<file path="src/rtl/vrf_wr_decoder_pkg.sv">
// Shared types and helpers for the vector register file write decoder.
package vrf_pkg;

  typedef enum logic {IDLE, BURST} fsm_state_e;

  localparam int LMUL_W    = 2;
  localparam int MAX_GROUP = 8;
  localparam int CNT_W     = $clog2(MAX_GROUP);

  // True when addr is a multiple of the group size 2^lmul.
  function automatic logic is_aligned(input logic [31:0] addr, input logic [LMUL_W-1:0] lmul);
    logic [31:0] mask;
    mask = (32'd1 << lmul) - 32'd1;
    return (addr & mask) == 32'd0;
  endfunction

endpackage

</file>
<file path="src/rtl/vrf_wr_decoder_if.sv">
// Write-port bundle: one valid/ready beat per port, carrying base register and group size.
interface vrf_wr_decoder_if
  import vrf_pkg::*;
#(
  parameter int NUM_REG   = 32,
  parameter int NUM_PORTS = 2
);
  localparam int AW = $clog2(NUM_REG);

  logic [NUM_PORTS-1:0]             wr_valid;
  logic [NUM_PORTS-1:0]             wr_ready;
  logic [NUM_PORTS-1:0][AW-1:0]     wr_addr;
  logic [NUM_PORTS-1:0][LMUL_W-1:0] wr_lmul;

  modport master (output wr_valid, output wr_addr, output wr_lmul, input  wr_ready);
  modport slave  (input  wr_valid, input  wr_addr, input  wr_lmul, output wr_ready);
endinterface

</file>
<file path="src/rtl/vrf_wr_decoder_port_seq.sv">
// Per-port group sequencer: expands a register-group write into single-register beats.
module vrf_wr_port_seq
  import vrf_pkg::*;
#(
  parameter int AW = 5
) (
  input  logic              clk,
  input  logic              rst_n,
  input  logic              i_accept,
  input  logic [AW-1:0]     i_addr,
  input  logic [LMUL_W-1:0] i_lmul,
  output logic [AW-1:0]     o_target,
  output logic              o_drop,
  output logic              o_busy
);

  fsm_state_e        r_state, w_state_nxt;
  logic [AW-1:0]     r_base,  w_base_nxt;
  logic [CNT_W-1:0]  r_cnt,   w_cnt_nxt;
  logic [LMUL_W-1:0] r_lmul,  w_lmul_nxt;
  logic [CNT_W-1:0]  w_last_cnt;

  always_ff @(posedge clk or negedge rst_n) begin
    if (!rst_n) begin
      r_state <= IDLE;
      r_base  <= '0;
      r_cnt   <= '0;
      r_lmul  <= '0;
    end else begin
      r_state <= w_state_nxt;
      r_base  <= w_base_nxt;
      r_cnt   <= w_cnt_nxt;
      r_lmul  <= w_lmul_nxt;
    end
  end

  // Group size is latched on the first beat; later beats ignore i_lmul.
  assign w_last_cnt = CNT_W'((4'd1 << r_lmul) - 4'd1);

  always_comb begin
    w_state_nxt = r_state;
    w_base_nxt  = r_base;
    w_cnt_nxt   = r_cnt;
    w_lmul_nxt  = r_lmul;
    case (r_state)
      IDLE: begin
        if (i_accept && !o_drop && i_lmul != '0) begin
          w_state_nxt = BURST;
          w_base_nxt  = i_addr;
          w_cnt_nxt   = CNT_W'(1);
          w_lmul_nxt  = i_lmul;
        end
      end
      BURST: begin
        if (i_accept) begin
          if (r_cnt == w_last_cnt) begin
            w_state_nxt = IDLE;
            w_cnt_nxt   = '0;
          end else begin
            w_cnt_nxt   = r_cnt + CNT_W'(1);
          end
        end
      end
      default: w_state_nxt = IDLE;
    endcase
  end

  // Base is aligned to the group size, so base + cnt never carries out.
  always_comb begin
    o_busy   = (r_state == BURST);
    o_drop   = (r_state == IDLE) && !is_aligned(32'(i_addr), i_lmul);
    o_target = (r_state == BURST) ? (r_base + AW'(r_cnt)) : i_addr;
  end

endmodule

</file>
<file path="src/rtl/vrf_wr_decoder.sv">
// Multi-port VRF write decoder: group sequencing per port, fixed-priority conflict resolution,
// registered per-register write enable and source select.
module vrf_wr_decoder
  import vrf_pkg::*;
#(
  parameter int NUM_REG   = 32,
  parameter int NUM_PORTS = 2,
  localparam int AW = $clog2(NUM_REG),
  localparam int PW = (NUM_PORTS > 1) ? $clog2(NUM_PORTS) : 1
) (
  input  logic                        clk,
  input  logic                        rst_n,
  vrf_wr_decoder_if.slave             wr,
  output logic [NUM_REG-1:0]          reg_wen,
  output logic [NUM_REG-1:0][PW-1:0]  reg_src,
  output logic [NUM_PORTS-1:0]        busy,
  output logic [NUM_PORTS-1:0]        err
);

  logic [NUM_PORTS-1:0][AW-1:0]  w_tgt;
  logic [NUM_PORTS-1:0]          w_drop;
  logic [NUM_PORTS-1:0]          w_ready;
  logic [NUM_PORTS-1:0]          w_acc;
  logic [NUM_REG-1:0]            w_wen_nxt;
  logic [NUM_REG-1:0][PW-1:0]    w_src_nxt;
  logic [NUM_PORTS-1:0]          w_err_nxt;
  logic [NUM_REG-1:0]            r_wen;
  logic [NUM_REG-1:0][PW-1:0]    r_src;
  logic [NUM_PORTS-1:0]          r_err;

  genvar g;
  generate
    for (g = 0; g < NUM_PORTS; g++) begin : g_port
      vrf_wr_port_seq #(.AW(AW)) u_seq (
        .clk      (clk),
        .rst_n    (rst_n),
        .i_accept (w_acc[g]),
        .i_addr   (wr.wr_addr[g]),
        .i_lmul   (wr.wr_lmul[g]),
        .o_target (w_tgt[g]),
        .o_drop   (w_drop[g]),
        .o_busy   (busy[g])
      );
    end
  endgenerate

  // Lowest index wins; dropped (misaligned) beats neither block nor get blocked.
  always_comb begin
    w_ready = '0;
    for (int p = 0; p < NUM_PORTS; p++) begin
      w_ready[p] = wr.wr_valid[p];
      if (!w_drop[p]) begin
        for (int q = 0; q < p; q++) begin
          if (wr.wr_valid[q] && !w_drop[q] && w_tgt[q] == w_tgt[p]) w_ready[p] = 1'b0;
        end
      end
    end
  end

  assign wr.wr_ready = w_ready;
  assign w_acc       = wr.wr_valid & w_ready;

  always_comb begin
    w_wen_nxt = '0;
    w_src_nxt = '0;
    w_err_nxt = '0;
    for (int p = 0; p < NUM_PORTS; p++) begin
      if (w_acc[p] && w_drop[p]) begin
        w_err_nxt[p] = 1'b1;
      end else if (w_acc[p]) begin
        w_wen_nxt[w_tgt[p]] = 1'b1;
        w_src_nxt[w_tgt[p]] = PW'(p);
      end
    end
  end

  always_ff @(posedge clk or negedge rst_n) begin
    if (!rst_n) begin
      r_wen <= '0;
      r_src <= '0;
      r_err <= '0;
    end else begin
      r_wen <= w_wen_nxt;
      r_src <= w_src_nxt;
      r_err <= w_err_nxt;
    end
  end

  assign reg_wen = r_wen;
  assign reg_src = r_src;
  assign err     = r_err;

endmodule

</file>
<file path="src/flat_wrapper.sv">
// flat-port wrapper written by rule: the top's interface ports become plain ports
module vrf_wr_decoder_flat import vrf_pkg::*;
#(
  parameter int NUM_REG   = 32,
  parameter int NUM_PORTS = 2,
  localparam int AW = $clog2(NUM_REG),
  localparam int PW = (NUM_PORTS > 1) ? $clog2(NUM_PORTS) : 1
)
  (clk, rst_n, reg_wen, reg_src, busy, err, wr_wr_valid, wr_wr_addr, wr_wr_lmul, wr_wr_ready);
  vrf_wr_decoder_if #(.NUM_REG(NUM_REG), .NUM_PORTS(NUM_PORTS)) wr_i ();
  input  logic clk;
  input  logic rst_n;
  output logic [NUM_REG-1:0] reg_wen;
  output logic [NUM_REG-1:0][PW-1:0] reg_src;
  output logic [NUM_PORTS-1:0] busy;
  output logic [NUM_PORTS-1:0] err;
  input wire logic [$bits(wr_i.wr_valid)-1:0] wr_wr_valid;
  input wire logic [$bits(wr_i.wr_addr)-1:0] wr_wr_addr;
  input wire logic [$bits(wr_i.wr_lmul)-1:0] wr_wr_lmul;
  output wire logic [$bits(wr_i.wr_ready)-1:0] wr_wr_ready;
  assign wr_i.wr_valid = wr_wr_valid;
  assign wr_i.wr_addr = wr_wr_addr;
  assign wr_i.wr_lmul = wr_wr_lmul;
  assign wr_wr_ready = wr_i.wr_ready;
  vrf_wr_decoder #(.NUM_REG(NUM_REG), .NUM_PORTS(NUM_PORTS)) u_core (.clk(clk), .rst_n(rst_n), .wr(wr_i), .reg_wen(reg_wen), .reg_src(reg_src), .busy(busy), .err(err));
endmodule
</file>
<file path="config.mk">
export PLATFORM = asap7
export DESIGN_NAME = vrf_wr_decoder_flat
export DESIGN_NICKNAME = d
export VERILOG_FILES = /design/src/rtl/vrf_wr_decoder_pkg.sv /design/src/rtl/vrf_wr_decoder_if.sv /design/src/rtl/vrf_wr_decoder_port_seq.sv /design/src/rtl/vrf_wr_decoder.sv /design/src/flat_wrapper.sv
export SDC_FILE = /design/constraint.sdc
export NUM_CORES = 1
export LEC_CHECK = 0
export BUFFER_PORTS_ARGS = -buffer_cell BUFx2_ASAP7_75t_R
export CORE_UTILIZATION = 51
export CORNER = WC
export DETAILED_ROUTE_END_ITERATION = 6
export PLACE_DENSITY = 0.89
export SYNTH_ARGS = -nofsm -noshare
export SYNTH_HDL_FRONTEND = slang
export SYNTH_SLANG_ARGS = --single-unit
</file>
<file path="constraint.sdc">
# times in ps, capacitances in fF
create_clock -name clk -period 680 [get_ports clk]
set_input_delay 102 -clock clk [delete_from_list [all_inputs] [get_ports clk]]
set_output_delay 102 -clock clk [all_outputs]
set_load 0.5 [all_outputs]
</file>
# == Word level (Yosys, flattened, before mapping) ==
# Index checks and enable logic that the tools add are counted.
# word_totals
regBits,88
latchBits,0
ram_bits,0
mem_bits_ro,0
output_inout_bits,70
mem_count,0
# op_classes
n_addsub,8
mul,0
div,0
order_cmp,4
n_eq_ne,7
shift,4
muxes,32
n_bitwise,6
reduce_logical,24
# ops
op,n
32-bit 2-to-1 mux,6
5-bit by 32-bit AND with 32-bit output,2
32-bit zero test,2
1-bit by 2-bit left shift with 32-bit output (first input constant),2
32-bit by 1-bit subtractor with 32-bit output (second input constant),2
32-bit bitwise OR,1
3-bit 2-to-1 mux,6
1-bit logical AND,12
5-bit by 6-bit less-than comparator with 1-bit output (second input constant),2
1-bit 2-to-1 mux,12
3-bit case mux with 2 select lines,2
5-bit by 3-bit adder with 5-bit output,2
1-bit demux with 5-bit select,2
5-bit by 1-bit greater-or-equal comparator with 1-bit output (second input constant),2
5-bit 2-to-1 mux,2
2-bit AND reduction,4
3-bit by 1-bit adder with 3-bit output (second input constant),2
3-bit equality test,2
1-bit by 2-bit left shift with 3-bit output (first input constant),2
3-bit by 1-bit subtractor with 3-bit output (second input constant),2
5-bit equality test,1
1-bit zero test,4
2-bit by 1-bit != test with 1-bit output (second input constant),2
2-bit != test (second input constant),2
other kinds (4),7

# == Depth between registers and ports, before layout ==
# Gate-level depths: netlist of run 1.
# logic_depth
word_depth,17
depth_mapped,14
ltp_nobuf,11

# == Modules after synthesis ==
# A second synthesis of run 1 with hierarchy kept.
# unflattened
cells_unflattened,474
area_unflattened_um2,66.485
# modules_own_cells
mod,instances,cells_per_inst,area_each_um2
vrf_wr_decoder,1,302,44.061
vrf_wr_port_seq,2,86,11.212

# == Worst setup path after synthesis of run 1 ==
# OpenSTA, ideal clock, no wires.
# synth_timing
path_kind,register to output
start,register u_core.g_port[0].u_seq.r_cnt[0]
end,output wr_wr_ready[1]
t_arrival_ps,596.9
setup_slack_ps,-18.9
path_stages_with_launch,13
n_path_buf,3
cell_sequence,DFFASRHQNx1 > BUFx2 > OR2x2 > FAx1 > XOR2x2 > XNOR2x1 > OA21x2 > BUFx2 > XNOR2x2 > OR4x1 > OAI21x1 > INVx4 > BUFx12f
# synth_via
elab_chain_cells,6
# synth_lines
element,line,rtl
start: declaration,vrf_wr_decoder_port_seq.sv:19,"logic [CNT_W-1:0] r_cnt, w_cnt_nxt;"
start signal: assignment,vrf_wr_decoder_port_seq.sv:32,r_cnt <= w_cnt_nxt;
5-bit by 3-bit adder with 5-bit output,vrf_wr_decoder_port_seq.sv:72,o_target = (r_state == BURST) ? (r_base + AW'(r_cnt)) : i_addr;
5-bit 2-to-1 mux,vrf_wr_decoder_port_seq.sv:72,
5-bit equality test,vrf_wr_decoder.sv:54,if (wr.wr_valid[q] && !w_drop[q] && w_tgt[q] == w_tgt[p]) w_ready[p] = 1'b0;
1-bit logical AND,vrf_wr_decoder.sv:54,
1-bit 2-to-1 mux,vrf_wr_decoder.sv:54,
1-bit 2-to-1 mux,vrf_wr_decoder.sv:52,if (!w_drop[p]) begin
end: declaration,flat_wrapper.sv:20,output wire logic [$bits(wr_i.wr_ready)-1:0] wr_wr_ready;
# Every way passes these cells.

# == Worst setup path after layout of run 1 ==
# layout_timing
start,register u_core.g_port[0].u_seq.r_base[0]
end,output wr_wr_ready[1]
# layout_via
elab_chain_cells,6
# layout_lines
element,line,rtl
start: declaration,vrf_wr_decoder_port_seq.sv:18,"logic [AW-1:0] r_base, w_base_nxt;"
start signal: assignment,vrf_wr_decoder_port_seq.sv:31,r_base <= w_base_nxt;
5-bit by 3-bit adder with 5-bit output,vrf_wr_decoder_port_seq.sv:72,
5-bit 2-to-1 mux,vrf_wr_decoder_port_seq.sv:72,
5-bit equality test,vrf_wr_decoder.sv:54,
1-bit logical AND,vrf_wr_decoder.sv:54,
1-bit 2-to-1 mux,vrf_wr_decoder.sv:54,
1-bit 2-to-1 mux,vrf_wr_decoder.sv:52,
# Every way passes these cells.

==> metrics.md, run 1 <==
| Metric | Value |
|---|---|
| Status | finished with violations |
| Violated checks | setup timing |
| IO buf count | 87 |
| WL M4 | 169 um |
| FP Rows | 41 |
| Cell mode on critical path | OR4x1 |
| Synth area leader | DFFASRHQNx1 |
| Syn. warnings | 1 |
| Finished Layout Cells | 716 |
| Final hold vios | 0 |
| Area of the mapped netlist | around 65 um^2 |
| Max Root-Sink Buffers | 2 |
| Syn Area/Cell | 0.145 um^2 |
| Max-cap check violation count | 0 |
| WP data arrival | 619 ps |
| Setup-failing EPs final | 1 |
| Via count | 4,630 |
| Fraction of registers with async set/reset | 100% |
| Worst setup path class | flip-flop to output pin |
| Vias in the first global route | roughly 4.2k |
| Root buffer cell | BUFx4 |
| Slew Limit Headroom | around a fifth |
| Place WS | 41.1 ps |
| Largest net degree at the start of global routing | 73 |
| Clk sinks | 88 |
| Cell Area, Placed | 76.5 um^2 |
| Post-synth top area share | 51.1% |
| Crit start category | flip-flop |
| Peak fanout along the critical path | 2 |
| Area occupied by registers | about 33 um^2 |
| Maximum clock rate | about 1400 MHz |
| Routed vias/inst | 6.47 |
| Die Ht | 13.3 um |
| Routed length per instance | 1.78 um |
| Worst skew pair latency | 96 ps |
| P per Cell Area | ~7100 nW/um^2 |
| Final Critical Period | 721 ps |
| CTS tree | done |
| Hold Crit Class | input pin to flip-flop |
| Static leakage | between 700 and 800 nW |
| Dominant cells by area after synthesis | DFFASRHQNx1, INVx1, AND3x1, AO21x1, AND2x2 |
| M3 wire length | 673 um |
| Synth Register Bits | between 80 and 90 |
| Worst Tran Pin Value | 253 ps |
| Fin worst setup slack | -40.7 ps |
| DRC | 0 |
| Sequential fraction of the synthesis area | between 50% and 60% |
| Total track usage | 8.74% |
| Final Skew | 7.35 ps |
| Distinct cells, synth | 42 |
| Synth-to-layout area growth | 20.8% |
| RSZ-0062 raised after global routing | yes |
| CP max-delay cell | DFFASRHQNx1 |
| Worst setup EP type | output pin |
| Worst path required time | roughly 580 ps |
| Die area | between 150 and 200 um^2 |
| Worst path cell trace | OR2x2 > FAx1 > AO21x2 > XOR2x2 > OR4x1 > OR4x1 > OAI21x1 > INVx4 > BUFx2 |
| Reg clk slew, reported paths | about 42 ps |
| Post-DP HPWL | between 900 and 1000 um |
| Crit path largest cell delay | 99 ps |
| Post-Place Cells | slightly below 700 |
| Wl on M2 | 407 um |
| Std-Cell Core Area | 125 um^2 |
| Final period util | 106% |
| H-tree depth | 3 |
| First-pass GRT wire length | about 2000 um |
| Multi-input gate area | 25.4 um^2 |
| Post-route worst hold slack | 34.5 ps |
| Post-synthesis cell count | 450 |
| IO Count | 88 |
| Grt total ovfl | 0 |
| Synth top cells by count | DFFASRHQNx1, INVx1, AND3x1, AO21x1, AND2x2 |
| Total CTS buffers | 9 |
| Starting Density | between 50% and 60% |
| Layout Nets | 649 |
| Max Slew Vio Count | 0 |
| Design area | 78.9 um^2 |
| # fillers | between 600 and 700 |
| VDD IR-drop max | between 3 and 4 mV |
| Iteration-0 DRC Markers | approximately 120 |
| Ant. Diodes | 0 |
| Final estimated routing congestion in global placement | 0.574 |
| Final ANT Viol Nets | 0 |
| Die Span X | 13.3 um |
| Ys flop type | DFFASRHQNx1 |
| Final wirelength | approximately 1300 um |
| Fraction of layout cells with a size suffix above 1 | 34.9% |
| Drt first pass iters | 4 |
| Total power draw | 0.563 mW |
[power by group]
group | switching (mW) | total [mW] | internal (mW) | leakage (nW)
combinational | 0.177 | 0.332 | 0.155 | 571
sequential | 0.0238 | 0.160 | 0.136 | 175
clock | 0.0438 | 0.0711 | 0.0273 | 28.9
[cell usage in the layout, fill, tap and decap left out, types with 3 or more instances in the layout]
| cell type | n |
|---|---|
| BUFx2 | 106 |
| INVx1 | 88 |
| DFFASRHQNx1 | 88 |
| TIEHIx1 | 88 |
| AND3x1 | 32 |
| AND2x2 | 31 |
| AO21x1 | 30 |
| OA21x2 | 24 |
| NAND2x1 | 22 |
| NOR2x1 | 15 |
| AO32x1 | 11 |
| BUFx4 | 10 |
| AO22x1 | 8 |
| XNOR2x2 | 6 |
| OA211x2 | 6 |
| AOI21x1 | 6 |
| AND3x2 | 6 |
| OAI21x1 | 5 |
| XOR2x2 | 5 |
| OR2x2 | 4 |
| OR4x1 | 4 |
| AO22x2 | 4 |
| AO21x2 | 3 |
| INVx4 | 3 |
[kinds of logic (layout without fill, tap and decap cells)]
kind of cell             Yosys count  after routing  synth area share [%]
AO/OA/AOI/OAI                    106            106                  18.1
other                              1             88                0.0669
XOR/XNOR                          12             12                  2.97
adder cells (fa/ha/maj)            2              2                 0.625
flip-flops                        88             88                  51.1
AND/OR/NAND/NOR                  123            123                  17.1
buffers and inverters            118            215                  10.0
[stage by stage]
| step | util, % | TNS [ps] |
|---|---|---|
| floorplan | - | -9.30 |
| global placement | 61.2 | 0 |
| detailed placement | 61.2 | 0 |
| CTS | 63.0 | -37.4 |
| global route | 63.2 | -61.7 |
| finish | 63.2 | -40.7 |
[sequential cells by signal, summed over array words and instances, names as in the netlist]
signal and count:
u_core.g_port.u_seq.r_lmul 4, u_core.g_port.u_seq.o_busy 2, u_core.g_port.u_seq.r_cnt 6, u_core.g_port.u_seq.r_base 10
u_core.reg_wen 32, u_core.err 2, u_core.reg_src 32
[path summary, 6_finish.rpt]
path	start	endpoint	slack, ps	cells past startpoint
min reg2reg	u_core.g_port[1].u_seq.r_lmul[1]	u_core.g_port[1].u_seq.r_lmul[1]	96	1
min in group asynchronous	rst_n	u_core.reg_wen[13]	51	1
max in group asynchronous	rst_n	u_core.reg_src[15]	458	2
max	u_core.g_port[0].u_seq.r_base[0]	wr_wr_ready[1]	-41	9
min	wr_wr_valid[0]	u_core.err[0]	35	2
max reg2reg	u_core.g_port[1].u_seq.r_cnt[1]	u_core.reg_wen[24]	22	11
[final cells by class]
class	instances	area share, %
well taps	82	3.03
multi-input cells	243	32.2
tie cells	88	4.88
clock inverters	6	1.05
clock buffers	10	1.39
repair buffers	108	10.0
inverters	91	5.16
flip-flops and latches	88	42.3
[routing by layer]
metal	GRT usage (%)	up-vias	share of wire, %
M1	-	1719	-
M2	18.9	2490	32
M3	19.1	381	53
M4	2.86	40	13
M5	1.88	0	1.8
M6	0	0	0
M7	0	-	0
[repair_timing]
item / 4_1_cts / 5_1_grt
hold buffers: 0 / 0
cloned: 0 / 0
endpoints found under the setup margin: 1 / 1
setup buffers: 4 / 2
gates resized for setup: 2 / 0
pin swaps: 0 / 2
[worst max-delay path: cells and delay by family (launching register included)]
kind | cells | cell delay (ps)
AND/OR/NAND/NOR | 3 | 173
flip-flops | 1 | 99
AO/OA/AOI/OAI | 2 | 90
adder cells (fa/ha/maj) | 1 | 70
buffers and inverters | 2 | 48
XOR/XNOR | 1 | 41
Note: power is estimated with default switching activity, not from simulation.
==> inputs of run 2 (changes only) <==
- CORE_MARGIN: unset -> 2.5
==> metrics.md, run 2 (synthesis gave the netlist of run 1 again) <==
| Metric | Value |
|---|---|
| Worst setup EP type | output pin |
| Final Critical Period | 713 ps |
| Clk sinks | a little under 90 |
| Final ANT Viol Nets | 0 |
| Final period util | 105% |
| Peak fanout along the critical path | 2 |
| Max Slew Vio Count | 0 |
| FP Rows | between 40 and 50 |
| CTS tree | done |
| R2R depth | 12 |
| Buf/Inv on CP | 2 |
| Core Util, Final | 63.2% |
| Std-Cell Core Area | 124 um^2 |
| Worst path cell trace | OR2x2 > FAx1 > XNOR2x2 > XNOR2x2 > OAI21x1 > XNOR2x2 > OR4x1 > OAI21x1 > INVx4 > BUFx6f |
| R2r endpoint | u_core.reg_wen[24] |
| Routed length per instance | 1.93 um |
| RSZ-0062 raised after global routing | yes |
| Final hold vios | 0 |
| Post-Place Cells | between 600 and 700 |
| Via count | roughly 4.5k |
| Final wirelength | between 1000 and 1500 um |
| Root buffer cell | BUFx4 |
| IO Count | 88 |
| Reg clk slew, reported paths | 42 ps |
| VDD IR-drop max | roughly 3.4 mV |
| Status | finished with violations |
| Total track usage | under 10% |
| Worst setup path class | flip-flop to output pin |
| Die area | 266 um^2 |
| Violated checks | setup timing |
| Die Span X | 16.3 um |
| Synth-to-layout area growth | 20.3% |
| Finished Layout Cells | 715 |
| Vias in the first global route | 4,167 |
| Crit. Startpoint | u_core.g_port[1].u_seq.r_cnt[0] |
| Grt total ovfl | 0 |
| First-pass GRT wire length | 2150 um |
| Ant. Diodes | 0 |
| Static leakage | 773 nW |
| Crit start category | flip-flop |
| WP data arrival | 611 ps |
| Starting Density | roughly 53% |
| Total CTS buffers | 9 |
| Worst path required time | 578 ps |
| Drt first pass iters | 4 |
| CP endpoint | wr_wr_ready[1] |
| Die Ht | 16.3 um |
| Commonest non-fill, non-tap cells in the layout | BUFx2, INVx1, DFFASRHQNx1, TIEHIx1 |
| Slew Limit Headroom | 18.6% |
| Largest net degree at the start of global routing | 74 |
| Post-DP HPWL | 1110 um |
| Cell mode on critical path | XNOR2x2 |
| CP max-delay cell | DFFASRHQNx1 |
| Hold Crit Class | input pin to flip-flop |
| Family with the most delay on the worst path | XOR/XNOR gates |
| Most common cell after layout, fill and taps aside | BUFx2 |
| Worst Tran Pin Value | 261 ps |
| WP depth | 10 |
| Multi-input gate area | 25.4 um^2 |
| DRC | 0 |
| Final estimated routing congestion in global placement | 0.565 |
| Final Skew | 7.51 ps |
| Crit path largest cell delay | 101 ps |
| Post-route worst hold slack | between 30 and 40 ps |
| Iteration-0 DRC Markers | between 100 and 150 |
| Max-cap check violation count | 0 |
| Routed vias/inst | between 6 and 7 |
| H-tree depth | 3 |
| Reg-to-reg slack, setup | 24 ps |
| Worst skew pair latency | 96 ps |
| Area occupied by registers | 33.4 um^2 |
| Maximum clock rate | 1400 MHz |
| FF-to-FF Start | u_core.g_port[1].u_seq.r_cnt[0] |
| # fillers | 586 |
| Setup-failing EPs final | 1 |
| Layout Nets | 648 |
| Fraction of layout cells with a size suffix above 1 | about a third |
| Fin worst setup slack | -33.4 ps |
| IO buf count | 87 |
| P per Cell Area | 7120 nW/um^2 |
| Max Root-Sink Buffers | 2 |
run 2: how the worst min path moves through the flow:
stage	cells past startpoint	slack (ps)	end	from
5_1_grt	2	31	u_core.err[0]	wr_wr_valid[0]
3_5_place_dp	1	97	u_core.g_port[1].u_seq.r_lmul[1]	u_core.g_port[1].u_seq.r_lmul[1]
3_3_place_gp	1	94	u_core.g_port[1].u_seq.r_lmul[1]	u_core.g_port[1].u_seq.r_lmul[1]
4_1_cts	2	34	u_core.err[0]	wr_wr_valid[0]
2_1_floorplan	0	74	u_core.err[0]	rst_n
6_report	2	36	u_core.err[0]	wr_wr_valid[0]
run 2: cell type report:
type | count | share of cell area [%]
flip-flops and latches | 88 | 42.4
multi-input cells | 243 | 32.3
repair buffers | 107 | 10.1
inverters | 91 | 5.17
tie cells | 88 | 4.90
well taps | 82 | 3.04
clock buffers | 11 | 1.52
clock inverters | 5 | 0.612
run 2: report_power, final:
part	total (mW)	internal (mW)	switching [mW]
registers	0.160	0.136	0.0238
logic	0.331	0.154	0.176
clock network	0.0696	0.0281	0.0415
run 2: repair_timing:
item | CTS | global route
hold buffers | 0 | 0
setup buffers | 2 | 3
resized for setup | 2 | 0
setup endpoints to repair | 1 | 1
run 2: per-stage QoR:
stage | setup TNS [ps] | power [mW] | area, um^2 | setup slack, ps
4_1_cts | -33.9 | 0.554 | 78.4 | -33.9
5_1_grt | -55.0 | 0.582 | 78.6 | -55.0
3_3_place_gp | 0 | 0.478 | 76.5 | 51.8
3_5_place_dp | 0 | 0.485 | 76.5 | 42.5
2_1_floorplan | -9.30 | 0.435 | 69.2 | -9.30
6_report | -33.4 | 0.560 | 78.6 | -33.4
run 2: layer usage:
| layer | vias to the layer above | wire, um | track usage [%] |
|---|---|---|---|
| M3 | 345 | 700 | 13.1 |
| M1 | 1716 | - | - |
| M4 | 45 | 197 | 2.85 |
| M5 | 0 | 34 | 1.47 |
| M2 | 2415 | 448 | 13.0 |
| M7 | - | 0 | 0 |
| M6 | 0 | 0 | 0 |
